==> config.mk <==
export PLATFORM = ihp-sg13g2
export DESIGN_NAME = lsu_ctrl
export DESIGN_NICKNAME = d
export VERILOG_FILES = /design/src/rtl/lsu_pkg.sv /design/src/rtl/lsu_store_pack.sv /design/src/rtl/lsu_ctrl.sv
export SDC_FILE = /design/constraint.sdc
export NUM_CORES = 1
export LEC_CHECK = 0
export ABC_CLOCK_PERIOD_IN_PS = 1550
export BUFFER_PORTS_ARGS = -buffer_cell sg13g2_buf_2
export CAP_MARGIN = 10
export CORE_ASPECT_RATIO = 1.5
export CORE_UTILIZATION = 45
export CTS_BUF_LIST = sg13g2_buf_4
export DETAILED_ROUTE_END_ITERATION = 12
export PLACE_DENSITY = 0.69
export SKIP_CTS_REPAIR_TIMING = 1
export SLEW_MARGIN = 20
export SYNTH_ARGS = -nofsm -noshare
export SYNTH_HDL_FRONTEND = slang
export SYNTH_SLANG_ARGS = --single-unit
==> constraint.sdc <==
create_clock -name clk -period 1.55 [get_ports clk]
set_input_delay 0.2325 -clock clk [delete_from_list [all_inputs] [get_ports clk]]
set_output_delay 0.2325 -clock clk [all_outputs]
set_load 0.01 [all_outputs]
==> src/rtl/lsu_pkg.sv <==
// Shared encodings, FSM state type and byte-lane masks for the load/store sequencer.
package lsu_pkg;

  localparam logic [1:0] MEM_BYTE   = 2'b00;
  localparam logic [1:0] MEM_HALF   = 2'b01;
  localparam logic [1:0] MEM_WORD   = 2'b10;
  localparam logic       MEM_SIGNED = 1'b1;

  localparam logic [3:0] SIZE_MASK_BYTE = 4'h1;
  localparam logic [3:0] SIZE_MASK_HALF = 4'h3;
  localparam logic [3:0] SIZE_MASK_WORD = 4'hF;

  typedef enum logic [2:0] {
    ST_IDLE   = 3'd0,
    ST_ISSUE0 = 3'd1,
    ST_WAIT0  = 3'd2,
    ST_ISSUE1 = 3'd3,
    ST_WAIT1  = 3'd4,
    ST_RESP   = 3'd5
  } lsu_state_t;

  // Illegal size yields an empty mask so it can never request a split.
  function automatic logic [3:0] size_mask(input logic [1:0] size);
    case (size)
      MEM_BYTE: size_mask = SIZE_MASK_BYTE;
      MEM_HALF: size_mask = SIZE_MASK_HALF;
      MEM_WORD: size_mask = SIZE_MASK_WORD;
      default:  size_mask = 4'h0;
    endcase
  endfunction

endpackage

==> src/rtl/lsu_store_pack.sv <==
// Combinational lane packer: positions byte enables and store data across two words.
module lsu_store_pack (
  input  logic [1:0]  size,
  input  logic [1:0]  off,
  input  logic [31:0] wdata,
  output logic [7:0]  be8,
  output logic [63:0] wd64,
  output logic        split
);
  import lsu_pkg::*;

  // Any enable landing in the upper word means a second transaction.
  always_comb begin
    be8   = {4'h0, size_mask(size)} << off;
    wd64  = {32'h0, wdata} << {off, 3'b000};
    split = |be8[7:4];
  end

endmodule

==> src/rtl/lsu_ctrl.sv <==
// Load/store sequencer between the MEM stage and the data-memory port.
// Misaligned half/word splitting is built only when LSU_MISALIGN_SPLIT_EN is defined.
module lsu_ctrl #(
  parameter int TIMEOUT_CYC = 255
) (
  input  logic        clk,
  input  logic        rst_n,
  input  logic        req_valid,
  output logic        req_ready,
  input  logic        req_we,
  input  logic [4:0]  req_mem_op,
  input  logic [31:0] req_addr,
  input  logic [31:0] req_wdata,
  output logic        resp_valid,
  output logic [31:0] resp_rdata,
  output logic        resp_err,
  output logic        busy,
  output logic        dm_req,
  input  logic        dm_gnt,
  output logic        dm_we,
  output logic [31:0] dm_addr,
  output logic [3:0]  dm_be,
  output logic [31:0] dm_wdata,
  input  logic        dm_rvalid,
  input  logic [31:0] dm_rdata
);
  import lsu_pkg::*;

  localparam bit TO_EN = (TIMEOUT_CYC > 32'sd0);
  localparam int CW = (TIMEOUT_CYC > 32'sd1) ? $clog2(TIMEOUT_CYC) : 1;
  localparam logic [CW-1:0] TO_LAST = TO_EN ? CW'(TIMEOUT_CYC - 32'sd1) : {CW{1'b0}};
  localparam logic [CW-1:0] CNT_ONE = CW'(32'd1);

  lsu_state_t  state, state_next;
  logic [CW-1:0] cnt;
  logic        tmo, accept, err_n, bad_req;
  logic [1:0]  size_q, off_q;
  logic        sign_q, we_q;
  logic [31:0] addr_q, buf0, buf0_n;
  logic [7:0]  pk_be8;
  logic [63:0] pk_wd64, merged;
  logic        pk_split;
  logic [31:0] load_ext;
  logic        unused_bits;
`ifdef LSU_MISALIGN_SPLIT_EN
  logic [3:0]  be_hi;
  logic [31:0] wd_hi, buf1, buf1_n;
  logic        split_q;
`endif

  lsu_store_pack u_pack (
    .size  (req_mem_op[1:0]),
    .off   (req_addr[1:0]),
    .wdata (req_wdata),
    .be8   (pk_be8),
    .wd64  (pk_wd64),
    .split (pk_split)
  );

`ifdef LSU_MISALIGN_SPLIT_EN
  assign bad_req     = (req_mem_op[1:0] == 2'b11);
  assign unused_bits = ^{req_mem_op[4:3], merged[63:32]};
`else
  assign bad_req     = (req_mem_op[1:0] == 2'b11) || pk_split;
  assign unused_bits = ^{req_mem_op[4:3], merged[63:32], pk_be8[7:4], pk_wd64[63:32]};
`endif

  assign accept = req_valid && req_ready;
  assign tmo    = TO_EN && (cnt == TO_LAST);

  // State register
  always_ff @(posedge clk or negedge rst_n) begin
    if (!rst_n) state <= ST_IDLE;
    else        state <= state_next;
  end

  // Next-state logic; err_n flags an erroring entry into RESP
  always_comb begin
    state_next = state;
    err_n      = 1'b0;
    case (state)
      ST_IDLE: begin
        if (accept && bad_req) begin
          state_next = ST_RESP;
          err_n      = 1'b1;
        end else if (accept) begin
          state_next = ST_ISSUE0;
        end else begin
          state_next = ST_IDLE;
        end
      end
      ST_ISSUE0: begin
        if (dm_gnt)   state_next = ST_WAIT0;
        else if (tmo) begin state_next = ST_RESP; err_n = 1'b1; end
        else          state_next = ST_ISSUE0;
      end
      ST_WAIT0: begin
        if (dm_rvalid) begin
`ifdef LSU_MISALIGN_SPLIT_EN
          state_next = split_q ? ST_ISSUE1 : ST_RESP;
`else
          state_next = ST_RESP;
`endif
        end else if (tmo) begin
          state_next = ST_RESP;
          err_n      = 1'b1;
        end else begin
          state_next = ST_WAIT0;
        end
      end
`ifdef LSU_MISALIGN_SPLIT_EN
      ST_ISSUE1: begin
        if (dm_gnt)   state_next = ST_WAIT1;
        else if (tmo) begin state_next = ST_RESP; err_n = 1'b1; end
        else          state_next = ST_ISSUE1;
      end
      ST_WAIT1: begin
        if (dm_rvalid) state_next = ST_RESP;
        else if (tmo)  begin state_next = ST_RESP; err_n = 1'b1; end
        else           state_next = ST_WAIT1;
      end
`endif
      ST_RESP: state_next = ST_IDLE;
      default: state_next = ST_IDLE;
    endcase
  end

  // Phase timer restarts whenever the FSM changes state
  always_ff @(posedge clk or negedge rst_n) begin
    if (!rst_n)                   cnt <= {CW{1'b0}};
    else if (state_next != state) cnt <= {CW{1'b0}};
    else if (state != ST_IDLE && state != ST_RESP) cnt <= cnt + CNT_ONE;
    else                          cnt <= {CW{1'b0}};
  end

  // Request capture at acceptance
  always_ff @(posedge clk or negedge rst_n) begin
    if (!rst_n) begin
      size_q  <= 2'b00;
      off_q   <= 2'b00;
      sign_q  <= 1'b0;
      we_q    <= 1'b0;
      addr_q  <= 32'h0;
`ifdef LSU_MISALIGN_SPLIT_EN
      be_hi   <= 4'h0;
      wd_hi   <= 32'h0;
      split_q <= 1'b0;
`endif
    end else if (accept) begin
      size_q  <= req_mem_op[1:0];
      off_q   <= req_addr[1:0];
      sign_q  <= req_mem_op[2];
      we_q    <= req_we;
      addr_q  <= {req_addr[31:2], 2'b00};
`ifdef LSU_MISALIGN_SPLIT_EN
      be_hi   <= pk_be8[7:4];
      wd_hi   <= pk_wd64[63:32];
      split_q <= pk_split;
`endif
    end
  end

  // Read-word buffers and load alignment/extension
  always_comb begin
    if (state == ST_WAIT0 && dm_rvalid) buf0_n = dm_rdata;
    else                                buf0_n = buf0;
`ifdef LSU_MISALIGN_SPLIT_EN
    if (state == ST_WAIT1 && dm_rvalid) buf1_n = dm_rdata;
    else                                buf1_n = buf1;
    merged = {buf1_n, buf0_n} >> {off_q, 3'b000};
`else
    merged = {32'h0, buf0_n} >> {off_q, 3'b000};
`endif
    case (size_q)
      MEM_BYTE: load_ext = {{24{(sign_q == MEM_SIGNED) && merged[7]}}, merged[7:0]};
      MEM_HALF: load_ext = {{16{(sign_q == MEM_SIGNED) && merged[15]}}, merged[15:0]};
      MEM_WORD: load_ext = merged[31:0];
      default:  load_ext = 32'h0;
    endcase
  end

  // Buffer registers
  always_ff @(posedge clk or negedge rst_n) begin
    if (!rst_n) begin
      buf0 <= 32'h0;
`ifdef LSU_MISALIGN_SPLIT_EN
      buf1 <= 32'h0;
`endif
    end else begin
      buf0 <= buf0_n;
`ifdef LSU_MISALIGN_SPLIT_EN
      buf1 <= buf1_n;
`endif
    end
  end

  // Registered outputs, loaded from the next state so they line up with it
  always_ff @(posedge clk or negedge rst_n) begin
    if (!rst_n) begin
      req_ready  <= 1'b1;
      busy       <= 1'b0;
      dm_req     <= 1'b0;
      resp_valid <= 1'b0;
      resp_err   <= 1'b0;
      resp_rdata <= 32'h0;
      dm_we      <= 1'b0;
      dm_addr    <= 32'h0;
      dm_be      <= 4'h0;
      dm_wdata   <= 32'h0;
    end else begin
      req_ready  <= (state_next == ST_IDLE);
      busy       <= (state_next != ST_IDLE);
      dm_req     <= (state_next == ST_ISSUE0) || (state_next == ST_ISSUE1);
      resp_valid <= (state_next == ST_RESP);
      resp_err   <= (state_next == ST_RESP) && err_n;
      resp_rdata <= ((state_next == ST_RESP) && !err_n && !we_q) ? load_ext : 32'h0;
      if (state == ST_IDLE && state_next == ST_ISSUE0) begin
        dm_we    <= req_we;
        dm_addr  <= {req_addr[31:2], 2'b00};
        dm_be    <= pk_be8[3:0];
        dm_wdata <= pk_wd64[31:0];
      end
`ifdef LSU_MISALIGN_SPLIT_EN
      if (state == ST_WAIT0 && state_next == ST_ISSUE1) begin
        dm_addr  <= addr_q + 32'd4;
        dm_be    <= be_hi;
        dm_wdata <= wd_hi;
      end
`endif
    end
  end

endmodule

[Yosys cells after proc, flatten, opt, wreduce, memory -nomap -nowiden]
Index checks and enable logic that the tools add are counted.
Operators by class
  equal/unequal tests: 13
  reductions and logical operators: 21
  muxes and demuxes: 18
  shift operators: 3
  add/sub/neg operators: 1
Operator list (number)
  32-bit one-hot mux with 3 select lines: 1
  32-bit two-way mux: 2
  32-bit by 5-bit left shift with 32-bit output: 1
  32-bit by 5-bit >> shifter with 32-bit output: 1
  8-bit two-way mux: 2
  3-bit two-way mux: 5
  4-bit one-hot mux with 3 select lines: 1
  1-bit logical AND: 10
  3-bit one-hot mux with 3 select lines: 1
  8-bit by 1-bit adder with 8-bit output (second input constant): 1
  8-bit equality test (second input constant): 1
  4-bit by 2-bit left shift with 8-bit output: 1
  2-bit equality test (second input constant): 3
  3-bit by 1-bit equality test with 1-bit output (second input constant): 2
  3-bit by 2-bit equality test with 1-bit output (second input constant): 2
  3-bit logical NOT: 2
  3-bit nonzero test: 2
  1-bit two-way mux: 5
  2-bit by 1-bit equality test with 1-bit output (second input constant): 2
  2-bit logical NOT: 2
  4-bit OR reduction: 1
  3-bit equality test (second input constant): 1
  3-bit inequality test: 1
  3-bit inequality test (second input constant): 1
  3 further kinds: 5
Word-level totals
  logic and storage cells: 73
  output and inout port bits: 106
  input bits: 107
  register bits: 153

[Longest topological paths before layout]
Gate-level depths: netlist of run 1.
  depth after elaboration: 12
  depth in mapped cells: 9
  mapped depth without buffers: 5

[Hierarchy]
From an unflattened synthesis of run 1, not the netlist that was laid out.
Unflattened totals
  cell total of the unflattened synthesis: 694
  area, all modules: 14289.9 µm²
By module, submodules not included
  lsu_ctrl: cells each 513, area an instance 12524.8 µm², times used 1, seq. area each 7446.3 µm²
  lsu_store_pack: cells each 181, area an instance 1765.1 µm², times used 1, seq. area each 0.0 µm²

[Worst setup path after synthesis of run 1]
OpenSTA, ideal clock, no wires.
  kind: register to register
  start: register state[1]
  end: register resp_rdata[21]
  setup time: 0.132 ns
  path buffers: 3
  cell stages (with the launch flop): 9
  required time: 1.418 ns
  slack: 0.186 ns
  period minus slack after synthesis: 1.364 ns
  arrival time: 1.231 ns
  cell sequence: dfrbpq_1 -> buf_16 -> nor2b_2 -> buf_8 -> a221oi_1 -> nor3_2 -> nor4_2 -> buf_8 -> a21oi_2
Between the ends
  cells in the longest elaborated chain, start to end: 7
  elaborated cells on any way between the ends: 16
  those cells by class: eq/ne (3); shift (1); mux (5); reduce/logical (7)
RTL lines
  start: declaration: line lsu_ctrl.sv:34  | lsu_state_t state, state_next;
  start signal: assignment: line lsu_ctrl.sv:74  | else state <= state_next;
  3-bit by 2-bit equality test with 1-bit output: line lsu_ctrl.sv:81, lsu_ctrl.sv:165
  1-bit logical AND: line lsu_ctrl.sv:165  | if (state == ST_WAIT0 && dm_rvalid) buf0_n = dm_rdata;
  32-bit two-way mux: line lsu_ctrl.sv:165
  32-bit by 5-bit >> shifter with 32-bit output: line lsu_ctrl.sv:172  | merged = {32'h0, buf0_n} >> {off_q, 3'b000};
  1-bit logical AND (on tied branches): line lsu_ctrl.sv:176, lsu_ctrl.sv:175
  32-bit one-hot mux with 3 select lines: line lsu_ctrl.sv:174  | case (size_q)
  32-bit two-way mux (*): line lsu_ctrl.sv:216  | resp_rdata <= ((state_next == ST_RESP) && !err_n && !we_q) ? load_ext : 32'h0;
  end signal: assignment: line lsu_ctrl.sv:216
  end: declaration: line lsu_ctrl.sv:15  | output logic [31:0] resp_rdata,
Mark *: on every way between the ends. The rest lies on a longest branch, timed or not.
A chain may end at the register's enable or synchronous reset.

[Final worst setup path of run 1]
  start: register off_q[0]
  end: register resp_rdata[4]
Between the ends
  cells in the longest elaborated chain, start to end: 3
RTL lines
  start: declaration: line lsu_ctrl.sv:37  | logic [1:0] size_q, off_q;
  start signal: assignment: line lsu_ctrl.sv:151  | off_q <= req_addr[1:0];
  32-bit by 5-bit >> shifter with 32-bit output: line lsu_ctrl.sv:172
  32-bit one-hot mux with 3 select lines: line lsu_ctrl.sv:174
  32-bit two-way mux: line lsu_ctrl.sv:216
No other way between the ends.

==> impl_metrics.toml, run 1 <==
[yosys]
syn_inst = 636
ys_warn_count = 1
synth_comb_area_leader = "multiplexers"
synthXorXnorAreaFrac = 0.008683
syn_area_per_cell_sq_um = 21.03
synth_ff_type = "dfrbpq_1"
yosysUniqueCellTypes = 34
yosys.area_share.simple = 0.1263
syn_area_sq_um = 13370
seq_area_frac_synth = 0.5568
ys_ff_latch = 152
synth-compound-area-share = 0.09263
synth_mux_area_frac = 0.1670

[floorplanning]
num_rows = 55
core_area_sq_um = 29140
initial_core_util = 0.4590
n_tap_cell = 0
ioPinCount = 213
die_area_sq_um = 43260
dieHeight_um = 246.1
fp.dieW_um = 175.8

[global_route]
grt_max_degree = 17
track_usage = 0.08828
grtUsagemetal3 = 0.1384
gr-usage-metal4 = 0
grt_pass1_vias = 6156
overflow = 0
metal2_usage = 0.2232
grt_pass1_wl_mm = 43.20
busiest_layer = "Metal2"
antenna_found_initial = 0

[routing]
antenna_left = 0
wl_per_cell_um = 29.78
drc = 0
drt_iter0_markers = 382
route.metal3.wl_mm = 12.72
metal4_length_um = 861
vias_per_cell = 6.036
wl_metal2_mm = 15.68
dr_total_vias = 5933
dr.pass1.iters = 4
drt_wl_total_mm = 29.27

[power]
irDropWorstVdd_v = 0.008427
pwr_density_cell_nw_per_um2 = 833.3
fin_total_pwr_mw = 13.96
leakagePower_nw = 879.6

[setup_path]
reg2reg_from = "off_q[0]$_DFFE_PN0P_"
required_ps = 1810
slowest_delay_ps = 280
critPathCapture = "resp_rdata[4]$_DFF_PN0_"
crit_buf_inv = 3
crit_start = "off_q[0]$_DFFE_PN0P_"
r2r_end = "resp_rdata[4]$_DFF_PN0_"
path_delay_family = "buffers and inverters"
criticalPathCategory = "register to register"
rrSetupSlack_ps = 120
startpoint_type = "register"
cpMostUsedCell = "buf_1"
arrival_ps = 1690
crit_cells = 5
worstPathCellList = "buf_1 > buf_1 > buf_2 > mux4_1 > nor2b_1"
worst_path_max_delay_cell = "buf_1"
reg2regPathDepth = 5
cp_max_fo = 8
end_kind = "register"

[job]
maxCapViolCount = 0

[place]
port_buffers = 208
hpwl_mm = 22.85
dpl_worst_slack_ps = 55.03
placed_area_sq_um = 15510
gp_congestion = 0.5996

[timing]
fin_worst_skew_ps = 15.14
drv_fanout = 1
fmax_ghz = 0.6987
slew_headroom = 0.8450
tns_ps = 0
slew_viol_final = 0
worst_slack_ps = 118.7
finalHoldViolCount = 0
min_period_ps = 1431
worstMarginPinSlew_ps = 388.7
finalSetupViolations = 0
rsz0062_at_grt = "no"
hold_slack_ps = 46.32
min_period_over_period = 0.9234

[clock_tree]
cts.sinks = 152
cts_buffers = 49
htree_levels = 5
cts_buffer_depth = 3
cts_root_buf = "buf_4"
clkLatencyLatePin_ps = 380
path_clk_slew_ps = 40
tritoncts = "done"

[final_layout]
n_fill_cell = 1546
drive_gt1_frac = 0.3032
multiInputGateArea_sq_um = 5289
syn2layout_area_growth_pct = 25.26
layout.nets = 1084
fin_area_sq_um = 16750
register_area_sq_um = 7446
antenna_cells = 0

[min_path]
hp-class = "input port to register"
hold_start = "req_wdata[6]"

[outcome]
status = "finished with violations"
violations = "fanout limit"
[synth_stat cells, drive strengths merged (11+ instances only)]
| cell type | n | share of area |
|---|---|---|
| a21oi | 54 | 0.041 |
| a21o | 11 | 0.010 |
| mux2 | 79 | 0.11 |
| nor3 | 29 | 0.021 |
| and2 | 11 | 0.0075 |
| o21ai | 42 | 0.028 |
| dfrbpq | 152 | 0.56 |
| mux4 | 21 | 0.060 |
| buf | 54 | 0.046 |
| nand2 | 76 | 0.041 |
| a22oi | 12 | 0.0097 |
| nor2 | 16 | 0.0087 |
| nor2b | 25 | 0.018 |
| nand3 | 14 | 0.0095 |
[routing by layer]
layer	vias up	share of wire
Metal5	-	0.00041
Metal4	5	0.029
Metal3	121	0.43
Metal2	2726	0.54
Metal1	3081	-
[cell usage in the layout, fill, tap and decap left out]
cell and count:
tielo 2, nor3_1 26, buf_8 2, o21ai_1 42, buf_4 53, nand3_1 14
nand4_1 3, nor2b_2 2, nand2b_2 2, nor4_2 3, nor2b_1 23, nor4_1 3
mux2_1 79, inv_1 14, buf_1 87, nand3b_1 4, nor2_1 16, mux4_1 21
xnor2_1 5, a21oi_1 44, and2_1 11, a22oi_1 12, or4_2 1, dfrbpq_1 152
nand2_1 76, dlygate4sd3_1 29, a21o_1 11, a21oi_2 10, nor3_2 3, nand2b_1 5
a221oi_1 3, xor2_1 3, or3_2 1, buf_2 221
[cell families (layout without fill, tap and decap cells)]
family / Yosys count / after routing
and+or+nand+nor: 193 / 193
DFF: 152 / 152
AOI/OAI and AO/OA: 122 / 122
muxes: 100 / 100
buffers and inverters: 60 / 406
xor gates and xnor gates: 8 / 8
other: 1 / 2
[cell type report]
cell class                 instances  share of cell area
sequential                       152              0.4445
inverter                           6            0.001950
timing repair buffer             343              0.1919
tie                                2           0.0008665
clock buffer                      49             0.04246
multi-input combinational        423              0.3157
clock inverter                     8            0.002599
[power breakdown]
group | internal (mW) | switching, mW | total, mW
sequential | 7.24 | 0.512 | 7.75
clock | 1.17 | 0.989 | 2.16
combinational | 2.16 | 1.89 | 4.05
total | 10.6 | 3.39 | 14.0
[metrics by stage]
stage	instances	utilization
2_1_floorplan	637	-
3_3_place_gp	896	0.5321
3_5_place_dp	897	0.5323
4_1_cts	954	0.5582
5_1_grt	983	0.5749
6_report	983	0.5749
[registers in the layout, summed over array words and instances, names as in the netlist, 2 cells and up]
| register | cells |
|---|---|
| buf0 | 32 |
| dm_wdata | 32 |
| resp_rdata | 32 |
| dm_addr | 30 |
| cnt | 8 |
| dm_be | 4 |
| off_q | 2 |
| size_q | 2 |
| state | 2 |
[tightest hold or removal path, delay by kind of cell]
family,cells,cell delay (ps)
AND/OR/NAND/NOR,1,40
AO/OA/AOI/OAI,1,50
buffers and inverters,1,70
[worst min path at each step]
stage | endpoint | slack [ps] | cells past startpoint
2_1_floorplan | cnt[0]$_DFF_PN0_ | 280 | 1
3_3_place_gp | dm_wdata[2]$_DFFE_PN0P_ | 270 | 2
3_5_place_dp | dm_wdata[22]$_DFFE_PN0P_ | 280 | 2
4_1_cts | dm_addr[17]$_DFFE_PN0P_ | 20 | 2
5_1_grt | dm_addr[29]$_DFFE_PN0P_ | 1 | 2
6_report | dm_wdata[6]$_DFFE_PN0P_ | 50 | 3
No activity file was read; power rests on OpenSTA's default activity.
==> inputs of run 2 (changes only) <==
Settings changed: ABC_AREA from default to 1, PLACE_DENSITY 0.69 to 0.68.
==> run 2 against run 1 <==
Against the previous run:
- the flow still finishes with violations (fanout limit)
- final area is 4.4% higher
- sequential power is 1% lower
- clock power hardly changed
- first-iteration DRC count is 1.3% lower
- combinational power is 34% higher
- register-to-register slack hardly changed
- synthesized cell count is 35% higher
- critical path depth is 7 higher
- critical endpoint is now resp_rdata[22]$_DFF_PN0_
- largest power group unchanged
==> impl_metrics.toml, run 2 <==
[outcome]
violations = "fanout limit"
status = "finished with violations"

[yosys]
yosysMostFrequentCell = "nand2_1"
synth_area_leaders = "dfrbpq_1 (55%), nand2_1 (11%), nand3_1 (7.6%), o21ai_1 (3.7%), inv_1 (2.6%)"
seq_area_frac_synth = 0.5484
ys_warn_count = 1
synth_ff_type = "dfrbpq_1"
ys_ff_latch = 152
synth_area_leader_cell = "dfrbpq_1"
synth_common_cells = "nand2_1 (205), dfrbpq_1 (152), nand3_1 (114)"
syn_inst = 859
syn_area_sq_um = 13580
synth_top_area_share = 0.5484
yosysUniqueCellTypes = 35
syn_area_per_cell_sq_um = 15.81

[power]
p_clk_frac = 0.142
leakagePower_nw = 841.2
switching_share = 0.2919
pwr_density_cell_nw_per_um2 = 870.7
p_sw_mw = 4.443
pwr-share-seq = 0.502
irDropWorstVdd_v = 0.01217
combPwrFrac = 0.356
fin_total_pwr_mw = 15.22
intPower_mw = 10.78

[floorplanning]
initial_core_util = 0.4628
core_area_sq_um = 29340
num_rows = 55
die_area_sq_um = 43810
dieHeight_um = 247.7
n_tap_cell = 0
fp.dieW_um = 176.8
ioPinCount = 213

[routing]
drt_wl_total_mm = 31.98
vias_per_cell = 5.626
wl_per_cell_um = 25.56
dr_total_vias = 7038
drt_iter0_markers = 377
drc = 0
dr.pass1.iters = 5
antenna_left = 0

[final_layout]
antenna_cells = 0
register_area_sq_um = 7454
multiInputGateArea_sq_um = 5140
syn2layout_area_growth_pct = 28.76
n_fill_cell = 1630
drive_gt1_frac = 0.2774
reg.largest.list = "buf0 x32, dm_wdata x32, resp_rdata x32"
final_common_cell = "buf_2"
layout.nets = 1352
most-common-layout-cells = "buf_2 (228), nand2_1 (205), dfrbpq_1 (148)"
fin_area_sq_um = 17480

[clock_tree]
clkLatencyLatePin_ps = 390
tritoncts = "done"
htree_levels = 5
cts_buffers = 49
cts_root_buf = "buf_4"
cts_buffer_depth = 3
cts.sinks = 152
path_clk_slew_ps = 40

[setup_path]
startpoint_type = "register"
reg2reg_from = "state[1]$_DFF_PN0_"
arrival_ps = 1700
cp_max_fo = 8
crit_start = "state[1]$_DFF_PN0_"
criticalPathCategory = "register to register"
end_kind = "register"
required_ps = 1810

[timing]
finalHoldViolCount = 0
fmax_ghz = 0.6947
drv_fanout = 1
finalSetupViolations = 0
slew_viol_final = 0
min_period_ps = 1440
slew_headroom = 0.8787
min_period_over_period = 0.9287
worstMarginPinSlew_ps = 304.2
fin_worst_skew_ps = 15.65

[job]
maxCapViolCount = 0

[place]
port_buffers = 208
gp_congestion = 0.5676
placed_area_sq_um = 16140
hpwl_mm = 25.40

[min_path]
hp-class = "input port to register"
hold_start = "req_addr[28]"

[global_route]
track_usage = 0.09621
overflow = 0
antenna_found_initial = 0
grt_pass1_vias = 6785
grt_pass1_wl_mm = 47.50
grt_max_degree = 17
==> run 2: worst max-delay path, stage by stage, from the launching register on <==
cell      delay [ps]
dfrbpq_2         200
inv_1             40
nor3_2           150
nand2_2           80
buf_4            110
buf_4            100
buf_2            100
o21ai_1          120
nand2_1           70
o21ai_1           90
nand2b_1         120
nor2b_2          110
nor2b_2           30
==> run 2: kinds of logic after synthesis <==
logic type,share of synthesized area
and+or+nand+nor,0.2924
xor gates and xnor gates,0.002138
other,0.0005345
AOI/OAI and AO/OA,0.06762
buffers and inverters,0.07550
DFF,0.5484
muxes,0.01336
==> run 2: cell type report <==
type | count | area share
Multi-Input combinational cell | 580 | 0.2940
Sequential cell | 152 | 0.4264
Timing Repair Buffer | 393 | 0.2143
Clock inverter | 8 | 0.002491
Inverter | 67 | 0.02128
Clock buffer | 49 | 0.04069
Tie cell | 2 | 0.0008303
==> run 2: power by group through the flow <==
stage	sequential, mW	combinational (mW)	clock (mW)
4_1_cts	7.64	5.15	2.19
5_1_grt	7.74	6.01	2.38
3_3_place_gp	7.68	5.03	0
3_5_place_dp	7.69	5.13	0
6_report	7.64	5.42	2.16
2_1_floorplan	7.75	2.92	0
==> run 2: path summary, 6_finish.rpt <==
| kind | to | slack (ps) | cells after the start |
|---|---|---|---|
| setup / recovery | resp_rdata[22]$_DFF_PN0_ | 110 | 12 |
| hold / removal | dm_addr[28]$_DFFE_PN0P_ | 20 | 3 |
| setup reg to reg | resp_rdata[22]$_DFF_PN0_ | 110 | 12 |
| hold reg to reg | dm_addr[9]$_DFFE_PN0P_ | 290 | 2 |
| max in group asynchronous | resp_rdata[4]$_DFF_PN0_ | 920 | 3 |
| min in group asynchronous | buf0[25]$_DFF_PN0_ | 220 | 2 |
==> run 2: metrics by stage <==
| step | instances | setup slack (ps) | hold slack (ps) | TNS [ps] | util |
|---|---|---|---|---|---|
| 3_3_place_gp | 1160 | 76.74 | 274.4 | 0 | 0.5501 |
| 5_1_grt | 1251 | -23.74 | 2.862 | -72.05 | 0.5959 |
| 3_5_place_dp | 1160 | 42.11 | 277.2 | 0 | 0.5501 |
| 4_1_cts | 1217 | 8.764 | 8.937 | 0 | 0.5758 |
| 2_1_floorplan | 860 | 204.0 | 259.0 | 0 | - |
| 6_report | 1251 | 110.5 | 24.16 | 0 | 0.5959 |
==> run 2: routing by layer <==
layer   track usage  vias to the layer above  wire length, um
Metal4    0.0007096                        0             1536
Metal5            0                        -                0
Metal2       0.2638                     3142            17810
Metal3       0.1338                      219            12640
Metal1            -                     3677                -
